--- config.mk ---
export PLATFORM = asap7
export DESIGN_NAME = alu_16
export DESIGN_NICKNAME = d
export VERILOG_FILES = /design/src/rtl/alu_16.sv
export SDC_FILE = /design/constraint.sdc
export NUM_CORES = 1
export LEC_CHECK = 0
export BUFFER_PORTS_ARGS = -buffer_cell BUFx4_ASAP7_75t_R
export CORE_MARGIN = 1.5
export CORE_UTILIZATION = 25
export CORNER = TC
export DETAILED_ROUTE_END_ITERATION = 10
export GPL_TIMING_DRIVEN = 1
export PLACE_DENSITY_LB_ADDON = 0.1
export SLEW_MARGIN = 20
export SYNTH_ARGS = -nofsm -noshare
export SYNTH_HDL_FRONTEND = slang
export SYNTH_SLANG_ARGS = --single-unit
--- constraint.sdc ---
# times in ps, capacitances in fF
create_clock -name clk -period 2090 [get_ports clk]
set_input_delay 209 -clock clk [delete_from_list [all_inputs] [get_ports clk]]
set_output_delay 209 -clock clk [all_outputs]
set_load 5 [all_outputs]
--- src/rtl/alu_16.sv ---
`default_nettype none
// ============================================================================
//  Module   : alu_16
//  Purpose  : 16-bit registered ALU for the execute stage. Performs
//             arithmetic, logic, shift and rotate operations on A and B
//             (with optional carry-in) and registers the result together
//             with an x86-style flag vector one clock after sampling.
//  Ports    : clk    - system clock, rising-edge active
//             rst    - synchronous reset, active-high
//             A, B   - 16-bit operands
//             F      - 5-bit opcode
//             Cin    - carry/borrow input (ADC, SBB, RCL, RCR only)
//             Result - registered 16-bit result
//             Status - registered flags {CF, ZF, NF, VF, PF, AF}
//  Revision : 1.0  initial release
// ============================================================================
module alu_16 (
    input  logic        clk,
    input  logic        rst,
    input  logic [15:0] A,
    input  logic [15:0] B,
    input  logic [4:0]  F,
    input  logic        Cin,
    output logic [15:0] Result,
    output logic [5:0]  Status
);

    localparam logic [4:0] c_OP_MOV = 5'b00000;
    localparam logic [4:0] c_OP_INC = 5'b00001;
    localparam logic [4:0] c_OP_DEC = 5'b00011;
    localparam logic [4:0] c_OP_ADD = 5'b00100;
    localparam logic [4:0] c_OP_ADC = 5'b00101;
    localparam logic [4:0] c_OP_SUB = 5'b00110;
    localparam logic [4:0] c_OP_SBB = 5'b00111;
    localparam logic [4:0] c_OP_AND = 5'b01000;
    localparam logic [4:0] c_OP_OR  = 5'b01001;
    localparam logic [4:0] c_OP_XOR = 5'b01010;
    localparam logic [4:0] c_OP_NOT = 5'b01011;
    localparam logic [4:0] c_OP_SHL = 5'b10000;
    localparam logic [4:0] c_OP_SHR = 5'b10001;
    localparam logic [4:0] c_OP_SAL = 5'b10010;
    localparam logic [4:0] c_OP_SAR = 5'b10011;
    localparam logic [4:0] c_OP_ROL = 5'b10100;
    localparam logic [4:0] c_OP_ROR = 5'b10101;
    localparam logic [4:0] c_OP_RCL = 5'b10110;
    localparam logic [4:0] c_OP_RCR = 5'b10111;

    localparam logic [5:0] c_STATUS_RST = 6'b010010;

    logic [15:0] result_q;
    logic [5:0]  status_q;
    logic [15:0] result_d;
    logic [5:0]  status_d;

    logic [15:0] w_y;       // effective second operand
    logic        w_carry;   // carry/borrow actually used by the adder
    logic [16:0] w_sum;
    logic [16:0] w_diff;
    logic        w_cf;
    logic        w_vf;
    logic        w_af;

    // Only the two-operand arithmetic forms use B; INC/DEC use a constant 1.
    always_comb begin
        w_y = 16'h0001;
        if (F == c_OP_ADD || F == c_OP_ADC || F == c_OP_SUB || F == c_OP_SBB) begin
            w_y = B;
        end
    end

    assign w_carry = (F == c_OP_ADC || F == c_OP_SBB) ? Cin : 1'b0;

    // Bit 16 of the sum is the carry out; bit 16 of the difference is the
    // borrow, because a wrap below zero sets it in the 17-bit result.
    assign w_sum  = {1'b0, A} + {1'b0, w_y} + {16'd0, w_carry};
    assign w_diff = {1'b0, A} - {1'b0, w_y} - {16'd0, w_carry};

    always_comb begin
        result_d = 16'h0000;
        w_cf     = 1'b0;
        w_vf     = 1'b0;
        w_af     = 1'b0;
        case (F)
            c_OP_MOV: result_d = A;
            c_OP_INC, c_OP_ADD, c_OP_ADC: begin
                result_d = w_sum[15:0];
                w_cf     = w_sum[16];
                w_vf     = (A[15] == w_y[15]) && (w_sum[15] != A[15]);
                w_af     = A[4] ^ w_y[4] ^ w_sum[4];
            end
            c_OP_DEC, c_OP_SUB, c_OP_SBB: begin
                result_d = w_diff[15:0];
                w_cf     = w_diff[16];
                w_vf     = (A[15] != w_y[15]) && (w_diff[15] != A[15]);
                w_af     = A[4] ^ w_y[4] ^ w_diff[4];
            end
            c_OP_AND: result_d = A & B;
            c_OP_OR:  result_d = A | B;
            c_OP_XOR: result_d = A ^ B;
            c_OP_NOT: result_d = ~A;
            c_OP_SHL, c_OP_SAL: begin
                result_d = {A[14:0], 1'b0};
                w_cf     = A[15];
            end
            c_OP_SHR: begin
                result_d = {1'b0, A[15:1]};
                w_cf     = A[0];
            end
            c_OP_SAR: begin
                result_d = {A[15], A[15:1]};
                w_cf     = A[0];
            end
            c_OP_ROL: begin
                result_d = {A[14:0], A[15]};
                w_cf     = A[15];
            end
            c_OP_ROR: begin
                result_d = {A[0], A[15:1]};
                w_cf     = A[0];
            end
            c_OP_RCL: begin
                result_d = {A[14:0], Cin};
                w_cf     = A[15];
            end
            c_OP_RCR: begin
                result_d = {Cin, A[15:1]};
                w_cf     = A[0];
            end
            default: result_d = 16'h0000;
        endcase

        // Shifts and rotates report a sign change between input and output.
        if (F[4:3] == 2'b10) begin
            w_vf = A[15] ^ result_d[15];
        end

        status_d = {w_cf,
                    (result_d == 16'h0000),
                    result_d[15],
                    w_vf,
                    ~^result_d[7:0],
                    w_af};
    end

    always_ff @(posedge clk) begin
        if (rst) begin
            result_q <= 16'h0000;
            status_q <= c_STATUS_RST;
        end else begin
            result_q <= result_d;
            status_q <= status_d;
        end
    end

    assign Result = result_q;
    assign Status = status_q;

endmodule
`default_nettype wire

[Word-level counts from Yosys, hierarchy flattened]
Cells that the tools add are included.
Word-level totals
  output and inout bits: 22
  register bits after elaboration: 22
  logic and storage cells: 58
  bits of input ports: 40
Operators by class
  eq/ne operators: 23
  bitwise operators: 8
  reductions and logical operators: 14
  add/subtract/negate cells: 4
  muxes and demuxes: 7
Operators by type and width (count)
  $pmux 16 s14: 1
  $eq 5x5->1 const B: 8
  $eq 5x3->1 const B: 4
  $eq 5x4->1 const B: 4
  $add 16x16->17: 1
  $add 17x1->17: 1
  $sub 16x16->17: 1
  $sub 17x1->17: 1
  $and 16x16->16: 1
  $logic_not 16->1: 1
  $mux 16: 1
  $not 16->16: 1
  $or 16x16->16: 1
  $xor 16x16->16: 1
  $reduce_or 4->1: 2
  $reduce_xnor 8->1: 1
  $reduce_or 3->1: 2
  $eq 5x1->1 const B: 1
  $eq 5x2->1 const B: 1
  $logic_not 5->1: 1
  $logic_or 1x1->1: 4
  $pmux 1 s2: 2
  $pmux 1 s4: 1
  $xor 1x1->1: 4
  6 further kinds: 10

[Logic depth before layout (Yosys ltp)]
Gate-level depths: netlist of run 1.
  word-level depth: 11
  gate-level depth with buffers: 21
  gate-level depth less buffers: 18

[Least setup slack after synthesis of run 1]
OpenSTA, ideal clock, no wires.
  path kind: in2reg
  start point: in F[2]
  end point: reg status_q[4], in the netlist Status[4]
  stages on the path: 21
  path slack: 1203.9 ps
  arrival: 865.9 ps
  data required time: 2069.8 ps
  setup time: 20.2 ps
  cell sequence: BUFx3 BUFx3 AND2x2 BUFx2 BUFx2 AND3x1 FAx1 INVx1 AO32x1 AO21x1 AND5x2 OA211x2 OA211x2 AO32x1 NAND3x1 FAx1 AO221x1 AOI21x1 AND4x1 AND4x1 AO31x2
Between the ends
  cells in the longest elaborated chain, start to end: 9
RTL lines
  start: declaration: line 22  | input logic [4:0] F,
  $eq 5x3->1 (on tied branches): line 66, 83, 71
  $logic_or 1x1->1 (3 in a row): line 66  | if (F == c_OP_ADD || F == c_OP_ADC || F == c_OP_SUB || F == c_OP_SBB) begin
  $mux 16: line 66
  $sub 16x16->17 or $add 16x16->17 (tied branches): line 76, 75
  $sub 17x1->17 or $add 17x1->17 (tied branches): line 76, 75
  $pmux 16 s14 (*): line 83  | case (F)
  $logic_not 16->1 (*): line 138  | (result_d == 16'h0000),
  end signal: assignment: line 148  | status_q <= c_STATUS_RST;
  end signal: assignment: line 151  | status_q <= status_d;
  end: declaration: line 51  | logic [5:0] status_q;
Mark *: on every way between the ends. The rest lies on a longest branch, timed or not.
A chain may end at the register's enable or synchronous reset.

[Final worst setup path of run 1]
  start point: in F[3]
  end point: reg status_q[2], in the netlist Status[2]
Between the ends
  cells in the longest elaborated chain, start to end: 11
RTL lines
  parallel branches: the longest is 10 deep, another holds $sub 16x16->17
  $mux 1 (*): line 133  | if (F[4:3] == 2'b10) begin
Mark *: on every way between the ends.

==> impl_table.tex, run 1 <==
\begin{tabular}{lr}
\hline
Metric & Value \\
\hline
\multicolumn{2}{l}{\textbf{Status}} \\
\quad Status & finished, final reports clean \\
\multicolumn{2}{l}{\textbf{Floorplanning}} \\
\quad Die X-Extent & 21.2 µm \\
\quad Die outline height & 21.2 µm \\
\quad Site Rows & 66 \\
\quad Starting Density & 25.6\% \\
\quad Top-Level Pins & 62 \\
\quad Standard cell core area & 323 µm² \\
\quad Area of the die & 450 µm² \\
\multicolumn{2}{l}{\textbf{Synthesis}} \\
\quad Synth Area per Inst & 0.110 µm² \\
\quad Area share of the largest cell type after synthesis & 7.39\% \\
\quad Cells after Synth & 752 \\
\quad Synth Register Bits & 21 \\
\quad Post-synth net total & 796 \\
\quad Async SR Flop Fraction & 0\% \\
\quad Warnings from Yosys & 1 \\
\quad Most instantiated flip-flop cell in the synthesis netlist & DFFHQNx1\_ASAP7\_75t\_R \\
\quad Netlist area before placement & 82.8 µm² \\
\quad Top cells by area in the synthesized netlist & DFFHQNx1\_ASAP7\_75t\_R, AO21x1\_ASAP7\_75t\_R, AND2x2\_ASAP7\_75t\_R \\
\quad Post-synthesis cell type count & 47 \\
\quad Cell type contributing the most total cell area after synthesis & DFFHQNx1\_ASAP7\_75t\_R \\
\quad Fraction of the yosys area taken by sequential cells & 7.39\% \\
\multicolumn{2}{l}{\textbf{Placed design}} \\
\quad Port buffer count & 61 \\
\quad Number of placed cells counting well taps & 884 \\
\quad HPWL after detailed placement & 2170 µm \\
\quad Last weighted congestion value of the routability-driven placer & 0.584 \\
\multicolumn{2}{l}{\textbf{Clock tree}} \\
\quad Clock-pin transition on the worst setup and hold timing paths & 22 ps \\
\quad Clock tree from TritonCTS & done \\
\quad Buffer count from post-CTS setup fixing & 0 \\
\quad Number of levels in the clock H-tree & 1 \\
\quad Total of hold buffers inserted after clock tree synthesis & 0 \\
\quad Number of sinks handled by clock tree synthesis & 21 \\
\quad CTS Buf Count & 3 \\
\quad Cell chosen for the clock root & BUFx4\_ASAP7\_75t\_R \\
\quad Deepest clock path buffer count & 2 \\
\quad Quantity of gates resized following cts & 0 \\
\multicolumn{2}{l}{\textbf{Timing}} \\
\quad Highest clock rate & 1110 MHz \\
\quad Setup repair after global routing missed its margin & false \\
\quad Max-slew headroom at the worst pin & 41.1\% \\
\quad Share of the cycle needed by the critical path after routing & 43.0\% \\
\quad Number of failing setup endpoints in the final timing report & 0 \\
\quad Final number of hold-violating endpoints & 0 \\
\quad Final min period & 898 ps \\
\quad Worst Max-Slew Pin Slew & 189 ps \\
\quad Max-slew violation count & 0 \\
\quad Setup TNS & 0 ps \\
\multicolumn{2}{l}{\textbf{Drt}} \\
\quad Per-cell via count in the routed design & 8.41 \\
\quad Post-DR wirelength/cell & 3.13 µm \\
\quad Total routed wirelength & 2780 µm \\
\quad Residual antenna-violating net count after detailed routing & 0 \\
\quad DRC errors left & 0 \\
\quad Total number of vias & 7,465 \\
\quad Iteration-0 DRC Markers & 187 \\
\quad 1st-pass router iterations & 4 \\
\multicolumn{2}{l}{\textbf{Cells and area}} \\
\quad Fill cell count & 1,532 \\
\quad Non-filler cells, final & 888 \\
\quad Share of final-layout standard cells stronger than drive strength 1 & 36.8\% \\
\quad Synth-to-Final Area Change & 6.83\% \\
\quad Antenna diode count & 0 \\
\quad Net count, final & 801 \\
\multicolumn{2}{l}{\textbf{Worst setup path}} \\
\quad Cell count along the critical path & 19 \\
\quad Data arrival at the endpoint of the critical path & 947 ps \\
\quad Required time of the critical path & 2140 ps \\
\quad Crit start category & input pin \\
\quad Capturing element type of the critical path & register \\
\quad Crit-path max cell delay & 82 ps \\
\quad Top cell family by delay on the critical path & compound AO/OA/AOI/OAI gates \\
\quad Class of the most critical setup path & input pin to register \\
\quad Cell at the slowest stage of the critical path & AND2x2\_ASAP7\_75t\_R \\
\quad Ordered cell list for the critical path & BUFx4 > NOR2x2 > AND2x2 > AND3x1 > FAx1 > INVx1 > AO32x1 > AO21x1 > AND5x2 > OA211x2 > OA211x2 > AO32x1 > NAND3x1 > FAx1 > AO221x1 > AO21x1 > OR4x1 > AO221x1 > AO31x2 \\
\quad Largest fanout of any net on the critical path & 27 \\
\quad Critical path buffers and inverters & 2 \\
\multicolumn{2}{l}{\textbf{GRT}} \\
\quad Largest net degree at the start of global routing & 34 \\
\quad Grt ovf & 0 \\
\quad Overall track demand over capacity in global routing & 7.09\% \\
\quad M4 demand-to-capacity share in global routing & 0.998\% \\
\quad M3 usage in global routing & 14.2\% \\
\quad Vias in the first global route & 6,506 \\
\quad Global-route wire length before repair & 4020 µm \\
\quad Layer with the highest usage after global routing & M2 \\
\quad M2 layer usage reported by global route & 17.7\% \\
\multicolumn{2}{l}{\textbf{Power and ir drop}} \\
\quad Leak pwr & 73.3 nW \\
\quad Largest vdd supply drop & 0.000168 V \\
\quad Power Density & 734 nW/µm² \\
\multicolumn{2}{l}{\textbf{Hold path}} \\
\quad Endpoint of the worst hold-timing path & Result[13] \\
\quad Worst hold start & rst \\
\quad Worst min-delay path category & input pin to register \\
\quad Number of cells on the worst hold path & 2 \\
\multicolumn{2}{l}{\textbf{Flow run}} \\
\quad Max-capacitance violation count & 0 \\
\hline
\end{tabular}
-- power breakdown --
part           total, mW  switching (mW)  leakage (nW)  internal (mW)
sequential        0.0135        0.000259          4.71         0.0133
clock            0.00807         0.00347         0.665        0.00460
combinational     0.0434          0.0245          67.9         0.0188
-- kinds of logic after synthesis --
kind of cell    after synthesis  share of synthesized area [%]
simple gates                309                           35.8
flops                        21                           7.39
buf+inv                     125                           9.33
fa+ha+maj                    15                           2.73
xor+xnor                     36                           6.97
compound gates              246                           37.8
-- final cells by class --
cell class                      instances  area (µm²)  area share (%)
Timing Repair Buffer                   61        6.23            7.04
Multi-Input combinational cell        606        69.0            78.0
Inverter                               64        2.80            3.16
Clock buffer                            4       0.510           0.577
Tap cell                              132        3.85            4.35
Sequential cell                        21        6.12            6.92
-- cell usage after synthesis, drive strengths merged, types with 10 or more instances --
master  count
BUF        61
OA211      14
OA21       33
AO221      17
AO21       67
AND3       39
NAND2      56
AOI21      20
AOI221     11
AND5       10
MAJ        11
AND2       63
XNOR2      31
NOR2       25
OR4        16
AND4       30
DFFHQN     21
INV        64
OR2        18
AO32       14
OAI21      16
OR3        34
-- metrics by stage --
step           setup WS, ps  utilization [%]  instance area [µm²]  hold WS [ps]  total power, mW
2_1_floorplan          1204                -                 82.8           226           0.0496
3_3_place_gp           1145             27.2                 88.0           247           0.0572
3_5_place_dp           1134             27.2                 88.0           247           0.0573
4_1_cts                1194             27.4                 88.5           187           0.0652
5_1_grt                1164             27.4                 88.5           188           0.0675
6_report               1192             27.4                 88.5           188           0.0650
-- registers in the layout, summed over array words and instances, names as in the netlist --
signal,count
Result,15
Status,6
-- how the worst max path moves through the flow --
stage | slack [ps] | end | startpoint
2_1_floorplan | 1204 | Status[4] | F[2]
3_3_place_gp | 1145 | Status[4] | F[3]
3_5_place_dp | 1134 | Status[4] | F[3]
4_1_cts | 1194 | Status[2] | F[3]
5_1_grt | 1164 | Status[4] | F[3]
6_report | 1192 | Status[2] | F[3]
-- metal layers --
layer / routed length (µm) / vias to the layer above
M6: 0 / 0
M1: - / 2784
M2: 1210 / 4249
M5: 56 / 0
M4: 190 / 44
M3: 1320 / 388
M7: 0 / -
-- cell usage in the layout (no fill, tap or decap), types with 14 or more instances in the layout --
| master | netlist | layout |
|---|---|---|
| NAND2x1_ASAP7_75t_R | 52 | 52 |
| XNOR2x2_ASAP7_75t_R | 31 | 31 |
| OR4x1_ASAP7_75t_R | 16 | 16 |
| AOI21x1_ASAP7_75t_R | 20 | 20 |
| NOR2x1_ASAP7_75t_R | 24 | 24 |
| OA21x2_ASAP7_75t_R | 33 | 33 |
| AND2x2_ASAP7_75t_R | 63 | 63 |
| AND3x1_ASAP7_75t_R | 39 | 39 |
| AND4x1_ASAP7_75t_R | 29 | 29 |
| AO221x1_ASAP7_75t_R | 17 | 17 |
| OR3x1_ASAP7_75t_R | 33 | 33 |
| OAI21x1_ASAP7_75t_R | 16 | 16 |
| AO32x1_ASAP7_75t_R | 14 | 14 |
| INVx1_ASAP7_75t_R | 64 | 64 |
| DFFHQNx1_ASAP7_75t_R | 21 | 21 |
| OA211x2_ASAP7_75t_R | 14 | 14 |
| AO21x1_ASAP7_75t_R | 67 | 67 |
| OR2x2_ASAP7_75t_R | 18 | 18 |
| BUFx4_ASAP7_75t_R | 0 | 64 |
No activity file was read; power rests on OpenSTA's default activity.
==> inputs of run 2 (changes only) <==
- clock period: 2090 -> 745 ps (I/O delays scaled with it)
==> run 2 against run 1 <==
  * Setup slack got worse by 1100 ps
  * Cell area rose by 0.56%
  * Utilization rose by 0.15 points
  * Non-clock buffer count rose by 7
  * Critical path depth fell by 1
  * Cell count rose by 0.79%
  * Total power rose to 2.7 times the previous value
  * Flip-flop and latch count did not move
==> impl_table.tex, run 2 (synthesis results as in run 1) <==
\begin{tabular}{lr}
\hline
Metric & Value \\
\hline
\multicolumn{2}{l}{\textbf{Worst setup path}} \\
\quad Capturing element type of the critical path & register \\
\quad Ordered cell list for the critical path & BUFx4 > OR2x2 > OR3x1 > FAx1 > INVx1 > AO32x1 > AO21x2 > AND5x2 > OA211x2 > OA211x2 > AO32x1 > NAND3x1 > FAx1 > AO221x1 > AO21x1 > OR4x1 > AO221x1 > AO31x2 \\
\quad Cell count along the critical path & 18 (-1) \\
\quad Cell at the slowest stage of the critical path & FAx1\_ASAP7\_75t\_R \\
\quad Data arrival at the endpoint of the critical path & 697 ps (-250 ps) \\
\quad Crit start category & input pin \\
\quad Largest fanout of any net on the critical path & 16 (-41\%) \\
\quad Crit-path max cell delay & 44 ps (-37 ps) \\
\quad Top cell family by delay on the critical path & compound AO/OA/AOI/OAI gates \\
\quad Critical path buffers and inverters & 2 (unchanged) \\
\quad Required time of the critical path & 794 ps (-1346 ps) \\
\quad Class of the most critical setup path & input pin to register \\
\multicolumn{2}{l}{\textbf{Cells and area}} \\
\quad Non-filler cells, final & 895 (+0.79\%) \\
\quad Layout Cell Area excl Fill & 89.0 µm² (+0.56\%) \\
\quad Max reg flops & 15 (unchanged) \\
\quad Synth-to-Final Area Change & 7.43\% \\
\quad Antenna diode count & 0 (unchanged) \\
\quad Share of final-layout standard cells stronger than drive strength 1 & 37.5\% (+0.71 points) \\
\quad Net count, final & 808 (+0.87\%) \\
\quad Most common cell after layout, fill and taps aside & AO21x1\_ASAP7\_75t\_R \\
\quad Top library cells by usage in the layout, fill and taps aside & AO21x1\_ASAP7\_75t\_R, INVx1\_ASAP7\_75t\_R, BUFx4\_ASAP7\_75t\_R \\
\multicolumn{2}{l}{\textbf{Timing}} \\
\quad Number of failing setup endpoints in the final timing report & 0 (unchanged) \\
\quad Share of the cycle needed by the critical path after routing & 87.0\% \\
\quad Setup repair after global routing missed its margin & false \\
\quad Final number of hold-violating endpoints & 0 (unchanged) \\
\quad Final min period & 648 ps \\
\quad Max-slew headroom at the worst pin & 51.5\% (+10 points) \\
\quad Highest clock rate & 1540 MHz \\
\quad Setup TNS & 0 ps (unchanged) \\
\quad Max-slew violation count & 0 (unchanged) \\
\quad Worst Max-Slew Pin Slew & 155 ps (-33.3 ps) \\
\multicolumn{2}{l}{\textbf{Clock tree}} \\
\quad Number of levels in the clock H-tree & 1 (unchanged) \\
\quad Number of sinks handled by clock tree synthesis & 21 (unchanged) \\
\quad Cell chosen for the clock root & BUFx4\_ASAP7\_75t\_R \\
\quad Total of hold buffers inserted after clock tree synthesis & 0 (unchanged) \\
\quad Clock-pin transition on the worst setup and hold timing paths & 21 ps (about the same) \\
\quad Quantity of gates resized following cts & 0 (unchanged) \\
\quad CTS Buf Count & 3 (unchanged) \\
\quad Clock tree from TritonCTS & done \\
\quad Buffer count from post-CTS setup fixing & 0 (unchanged) \\
\quad Deepest clock path buffer count & 2 (unchanged) \\
\multicolumn{2}{l}{\textbf{Drt}} \\
\quad Total routed wire length on the M2 layer & 1150 µm (-5.0\%) \\
\quad M3 routed wirelength & 1360 µm (+2.6\%) \\
\quad 1st-pass router iterations & 4 (unchanged) \\
\quad Total number of vias & 7,418 (-0.63\%) \\
\quad M4 WL post-DR & 197 µm (+3.7\%) \\
\quad Iteration-0 DRC Markers & 148 (-21\%) \\
\quad DRC errors left & 0 (unchanged) \\
\quad Post-DR wirelength/cell & 3.09 µm (-1.2\%) \\
\quad Residual antenna-violating net count after detailed routing & 0 (unchanged) \\
\quad Total routed wirelength & 2770 µm (-0.47\%) \\
\quad Per-cell via count in the routed design & 8.29 (-1.4\%) \\
\multicolumn{2}{l}{\textbf{GRT}} \\
\quad Largest net degree at the start of global routing & 27 (-21\%) \\
\quad Grt ovf & 0 (unchanged) \\
\quad Overall track demand over capacity in global routing & 7.12\% (+0.031 points) \\
\quad Vias in the first global route & 6,683 (+2.7\%) \\
\quad Global-route wire length before repair & 4030 µm (+0.42\%) \\
\multicolumn{2}{l}{\textbf{Hold path}} \\
\quad Number of cells on the worst hold path & 2 (unchanged) \\
\quad Worst min-delay path category & input pin to register \\
\multicolumn{2}{l}{\textbf{Placed design}} \\
\quad HPWL after detailed placement & 2190 µm (+1.0\%) \\
\quad Number of placed cells counting well taps & 891 (+0.79\%) \\
\quad Area after detailed placement & 88.6 µm² (+0.71\%) \\
\quad Last weighted congestion value of the routability-driven placer & 0.581 (-0.38\%) \\
\quad Port buffer count & 61 (unchanged) \\
\multicolumn{2}{l}{\textbf{Floorplanning}} \\
\quad Site Rows & 66 (unchanged) \\
\quad Standard cell core area & 323 µm² (unchanged) \\
\quad Area of the die & 450 µm² (unchanged) \\
\quad Die X-Extent & 21.2 µm (unchanged) \\
\quad Die outline height & 21.2 µm (unchanged) \\
\quad Starting Density & 25.6\% (unchanged) \\
\quad Top-Level Pins & 62 (unchanged) \\
\multicolumn{2}{l}{\textbf{Power and ir drop}} \\
\quad Power Density & 2000 nW/µm² (+170\%) \\
\quad Largest vdd supply drop & 0.000420 V (+150\%) \\
\quad Leak pwr & 74.2 nW (+1.2\%) \\
\multicolumn{2}{l}{\textbf{Status}} \\
\quad Status & finished, final reports clean \\
\multicolumn{2}{l}{\textbf{Flow run}} \\
\quad Max-capacitance violation count & 0 (unchanged) \\
\hline
\end{tabular}
-- run 2: cell types whose count changed in the layout (fill, tap and decap cells not counted), sizes merged --
cell  previous run  this run
BUF             65        72
-- run 2: routing by layer --
metal | global-route usage (%) | part of all wire, % | vias up
M1 | - | - | 2798
M2 | 17.0 | 42 | 4169
M3 | 14.9 | 49 | 395
M4 | 1.12 | 7.1 | 52
M5 | 1.07 | 2.0 | 2
M6 | 0.110 | 0.14 | 2
M7 | 0.0872 | 0.11 | -
-- run 2: worst paths after layout --
path | from | endpoint | slack [ps]
min | rst | Result[8] | 55
max | F[3] | Status[2] | 97
-- run 2: final cells by class --
type,count,area [µm²]
Tap cell,132,3.85
Timing Repair Buffer,68,6.84
Inverter,64,2.80
Clock buffer,4,0.379
Sequential cell,21,6.12
Fill cell,1541,234
Multi-Input combinational cell,606,69.0
-- run 2: power by group --
group	internal (mW)	switching [mW]	leakage, nW	total [mW]
Combinational	0.0532	0.0686	69.0	0.122
Sequential	0.0372	0.000721	4.71	0.0380
Clock	0.00863	0.00929	0.426	0.0179
Total	0.0990	0.0786	74.2	0.178
-- run 2: through the flow --
step	worst slack [ps]	hold slack [ps]	util (%)	total power, mW
after global routing	80.4	55.1	27.5	0.185
after detailed placement	45.0	113	27.4	0.161
after global placement	50.7	113	27.4	0.161
final	96.7	54.8	27.5	0.178
after CTS	105	53.9	27.5	0.179
after floorplan	1.83	91.1	-	0.139
==> inputs of run 3 (changes only) <==
- PLACE_DENSITY_LB_ADDON: 0.1 -> 0.25
==> run 3 against run 2 <==
  * Combinational power barely moved
  * Critical path type unchanged
  * Total power fell by 0.21%
  * Die area did not move
  * Cell count rose by 0.11%
==> impl_table.tex, run 3 (synthesis results as in run 1) <==
\begin{tabular}{lr}
\hline
Metric & Value \\
\hline
\multicolumn{2}{l}{\textbf{Clock tree}} \\
\quad Deepest clock path buffer count & 2 (unchanged) \\
\quad CTS Buf Count & 3 (unchanged) \\
\quad Clock tree from TritonCTS & done \\
\quad Number of levels in the clock H-tree & 1 (unchanged) \\
\quad Total of hold buffers inserted after clock tree synthesis & 0 (unchanged) \\
\quad Buffer count from post-CTS setup fixing & 0 (unchanged) \\
\quad Clock-pin transition on the worst setup and hold timing paths & 21 ps (about the same) \\
\quad Quantity of gates resized following cts & 0 (unchanged) \\
\quad Cell chosen for the clock root & BUFx4\_ASAP7\_75t\_R \\
\quad Number of sinks handled by clock tree synthesis & 21 (unchanged) \\
\multicolumn{2}{l}{\textbf{Floorplanning}} \\
\quad Standard cell core area & 323 µm² (unchanged) \\
\quad Starting Density & 25.6\% (unchanged) \\
\quad Die X-Extent & 21.2 µm (unchanged) \\
\quad Area of the die & 450 µm² (unchanged) \\
\quad Die outline height & 21.2 µm (unchanged) \\
\quad Site Rows & 66 (unchanged) \\
\quad Top-Level Pins & 62 (unchanged) \\
\multicolumn{2}{l}{\textbf{Power and ir drop}} \\
\quad Leak pwr & 74.3 nW (about the same) \\
\quad Power Density & 1990 nW/µm² (-0.31\%) \\
\quad Largest vdd supply drop & 0.000463 V (+10\%) \\
\multicolumn{2}{l}{\textbf{Timing}} \\
\quad Worst hold slack & 53.6 ps (-1.22 ps) \\
\quad Highest clock rate & 1550 MHz (+0.44\%) \\
\quad Worst Max-Slew Pin Slew & 144 ps (-11.5 ps) \\
\quad Setup TNS & 0 ps (unchanged) \\
\quad Number of failing setup endpoints in the final timing report & 0 (unchanged) \\
\quad Final number of hold-violating endpoints & 0 (unchanged) \\
\quad Max-slew violation count & 0 (unchanged) \\
\quad Max-slew headroom at the worst pin & 55.1\% (+3.6 points) \\
\quad Setup repair after global routing missed its margin & false \\
\quad Final min period & 646 ps (-2.85 ps) \\
\quad Share of the cycle needed by the critical path after routing & 86.6\% (-0.38 points) \\
\multicolumn{2}{l}{\textbf{Drt}} \\
\quad Per-cell via count in the routed design & 8.24 (-0.58\%) \\
\quad Residual antenna-violating net count after detailed routing & 0 (unchanged) \\
\quad Total number of vias & 7,383 (-0.47\%) \\
\quad DRC errors left & 0 (unchanged) \\
\quad Iteration-0 DRC Markers & 264 (+78\%) \\
\quad Post-DR wirelength/cell & 2.90 µm (-6.4\%) \\
\quad Total routed wirelength & 2590 µm (-6.3\%) \\
\quad 1st-pass router iterations & 4 (unchanged) \\
\multicolumn{2}{l}{\textbf{Worst setup path}} \\
\quad Required time of the critical path & 794 ps (about the same) \\
\quad First element of the critical path & F[3] \\
\quad Crit start category & input pin \\
\quad Data arrival at the endpoint of the critical path & 694 ps (-3 ps) \\
\quad Capturing element type of the critical path & register \\
\quad Largest fanout of any net on the critical path & 16 (unchanged) \\
\quad Class of the most critical setup path & input pin to register \\
\multicolumn{2}{l}{\textbf{Cells and area}} \\
\quad Fill cell count & 1,504 (-2.4\%) \\
\quad Net count, final & 809 (+0.12\%) \\
\quad Synth-to-Final Area Change & 7.53\% (about the same) \\
\quad Max reg flops & 15 (unchanged) \\
\quad Top library cells by usage in the layout, fill and taps aside & AO21x1\_ASAP7\_75t\_R, INVx1\_ASAP7\_75t\_R, BUFx4\_ASAP7\_75t\_R \\
\quad Antenna diode count & 0 (unchanged) \\
\quad Share of final-layout standard cells stronger than drive strength 1 & 37.6\% (+0.082 points) \\
\quad Most common cell after layout, fill and taps aside & AO21x1\_ASAP7\_75t\_R \\
\multicolumn{2}{l}{\textbf{GRT}} \\
\quad Largest net degree at the start of global routing & 27 (unchanged) \\
\quad Grt ovf & 0 (unchanged) \\
\quad Global-route wire length before repair & 3850 µm (-4.5\%) \\
\quad Overall track demand over capacity in global routing & 6.67\% (-0.45 points) \\
\quad Vias in the first global route & 6,411 (-4.1\%) \\
\multicolumn{2}{l}{\textbf{Placed design}} \\
\quad HPWL after detailed placement & 2070 µm (-5.6\%) \\
\quad Last weighted congestion value of the routability-driven placer & 0.579 (-0.38\%) \\
\quad Port buffer count & 61 (unchanged) \\
\multicolumn{2}{l}{\textbf{Status}} \\
\quad Status & finished, final reports clean \\
\multicolumn{2}{l}{\textbf{Hold path}} \\
\quad Worst min-delay path category & input pin to register \\
\quad Worst hold start & rst \\
\multicolumn{2}{l}{\textbf{Flow run}} \\
\quad Max-capacitance violation count & 0 (unchanged) \\
\hline
\end{tabular}
[run 3: cell types whose count changed in the layout (fill, tap and decap cells not counted), sizes merged]
cell	previous run	this run
BUF	72	73
[run 3: path summary, 6_finish.rpt]
| kind | to | slack, ps | cells after the start |
|---|---|---|---|
| setup / recovery | Status[2] | 99 | 18 |
| hold / removal | Result[14] | 54 | 2 |
[run 3: metrics by stage]
step                setup slack (ps)  power, mW  instances  cell area [µm²]  utilization [%]
floorplan                       1.83      0.139        752             82.8                -
global placement                50.1      0.160        892             88.7             27.4
detailed placement              43.9      0.160        892             88.7             27.4
CTS                              104      0.178        896             89.1             27.5
global route                    81.2      0.184        896             89.1             27.5
finish                          99.5      0.177        896             89.1             27.5
[run 3: final cells by class]
class	instances	area (µm²)	share of cell area (%)
clock buffers	4	0.379	0.426
inverters	64	2.80	3.14
multi-input cells	606	69.0	77.5
flip-flops and latches	21	6.12	6.88
well taps	132	3.85	4.32
repair buffers	69	6.93	7.78
[run 3: per-layer routing]
layer / vias to the layer above / routed length [µm] / part of all wire (%) / track usage (%)
M7: - / 0 / 0 / 0
M6: 0 / 0 / 0 / 0
M5: 2 / 75 / 2.9 / 1.49
M4: 44 / 224 / 8.6 / 1.17
M3: 426 / 1180 / 46 / 12.6
M2: 4111 / 1110 / 43 / 17.1
M1: 2800 / - / - / -
[run 3: critical path, cell delays in order]
cell and delay [ps]:
BUFx4_ASAP7_75t_R 34, OR2x2_ASAP7_75t_R 31, OR3x1_ASAP7_75t_R 36, FAx1_ASAP7_75t_R 43, INVx1_ASAP7_75t_R 15, AO32x1_ASAP7_75t_R 41
AO21x2_ASAP7_75t_R 37, AND5x2_ASAP7_75t_R 36, OA211x2_ASAP7_75t_R 41, OA211x2_ASAP7_75t_R 37, AO32x1_ASAP7_75t_R 39, NAND3x1_ASAP7_75t_R 27
FAx1_ASAP7_75t_R 43, AO221x1_ASAP7_75t_R 40, AO21x1_ASAP7_75t_R 25, OR4x1_ASAP7_75t_R 36, AO221x1_ASAP7_75t_R 32, AO31x2_ASAP7_75t_R 20
[run 3: power by group]
group	leakage [nW]	switching, mW	internal [mW]
combinational	69.1	0.0678	0.0533
sequential	4.71	0.000740	0.0372
clock	0.426	0.00955	0.00863
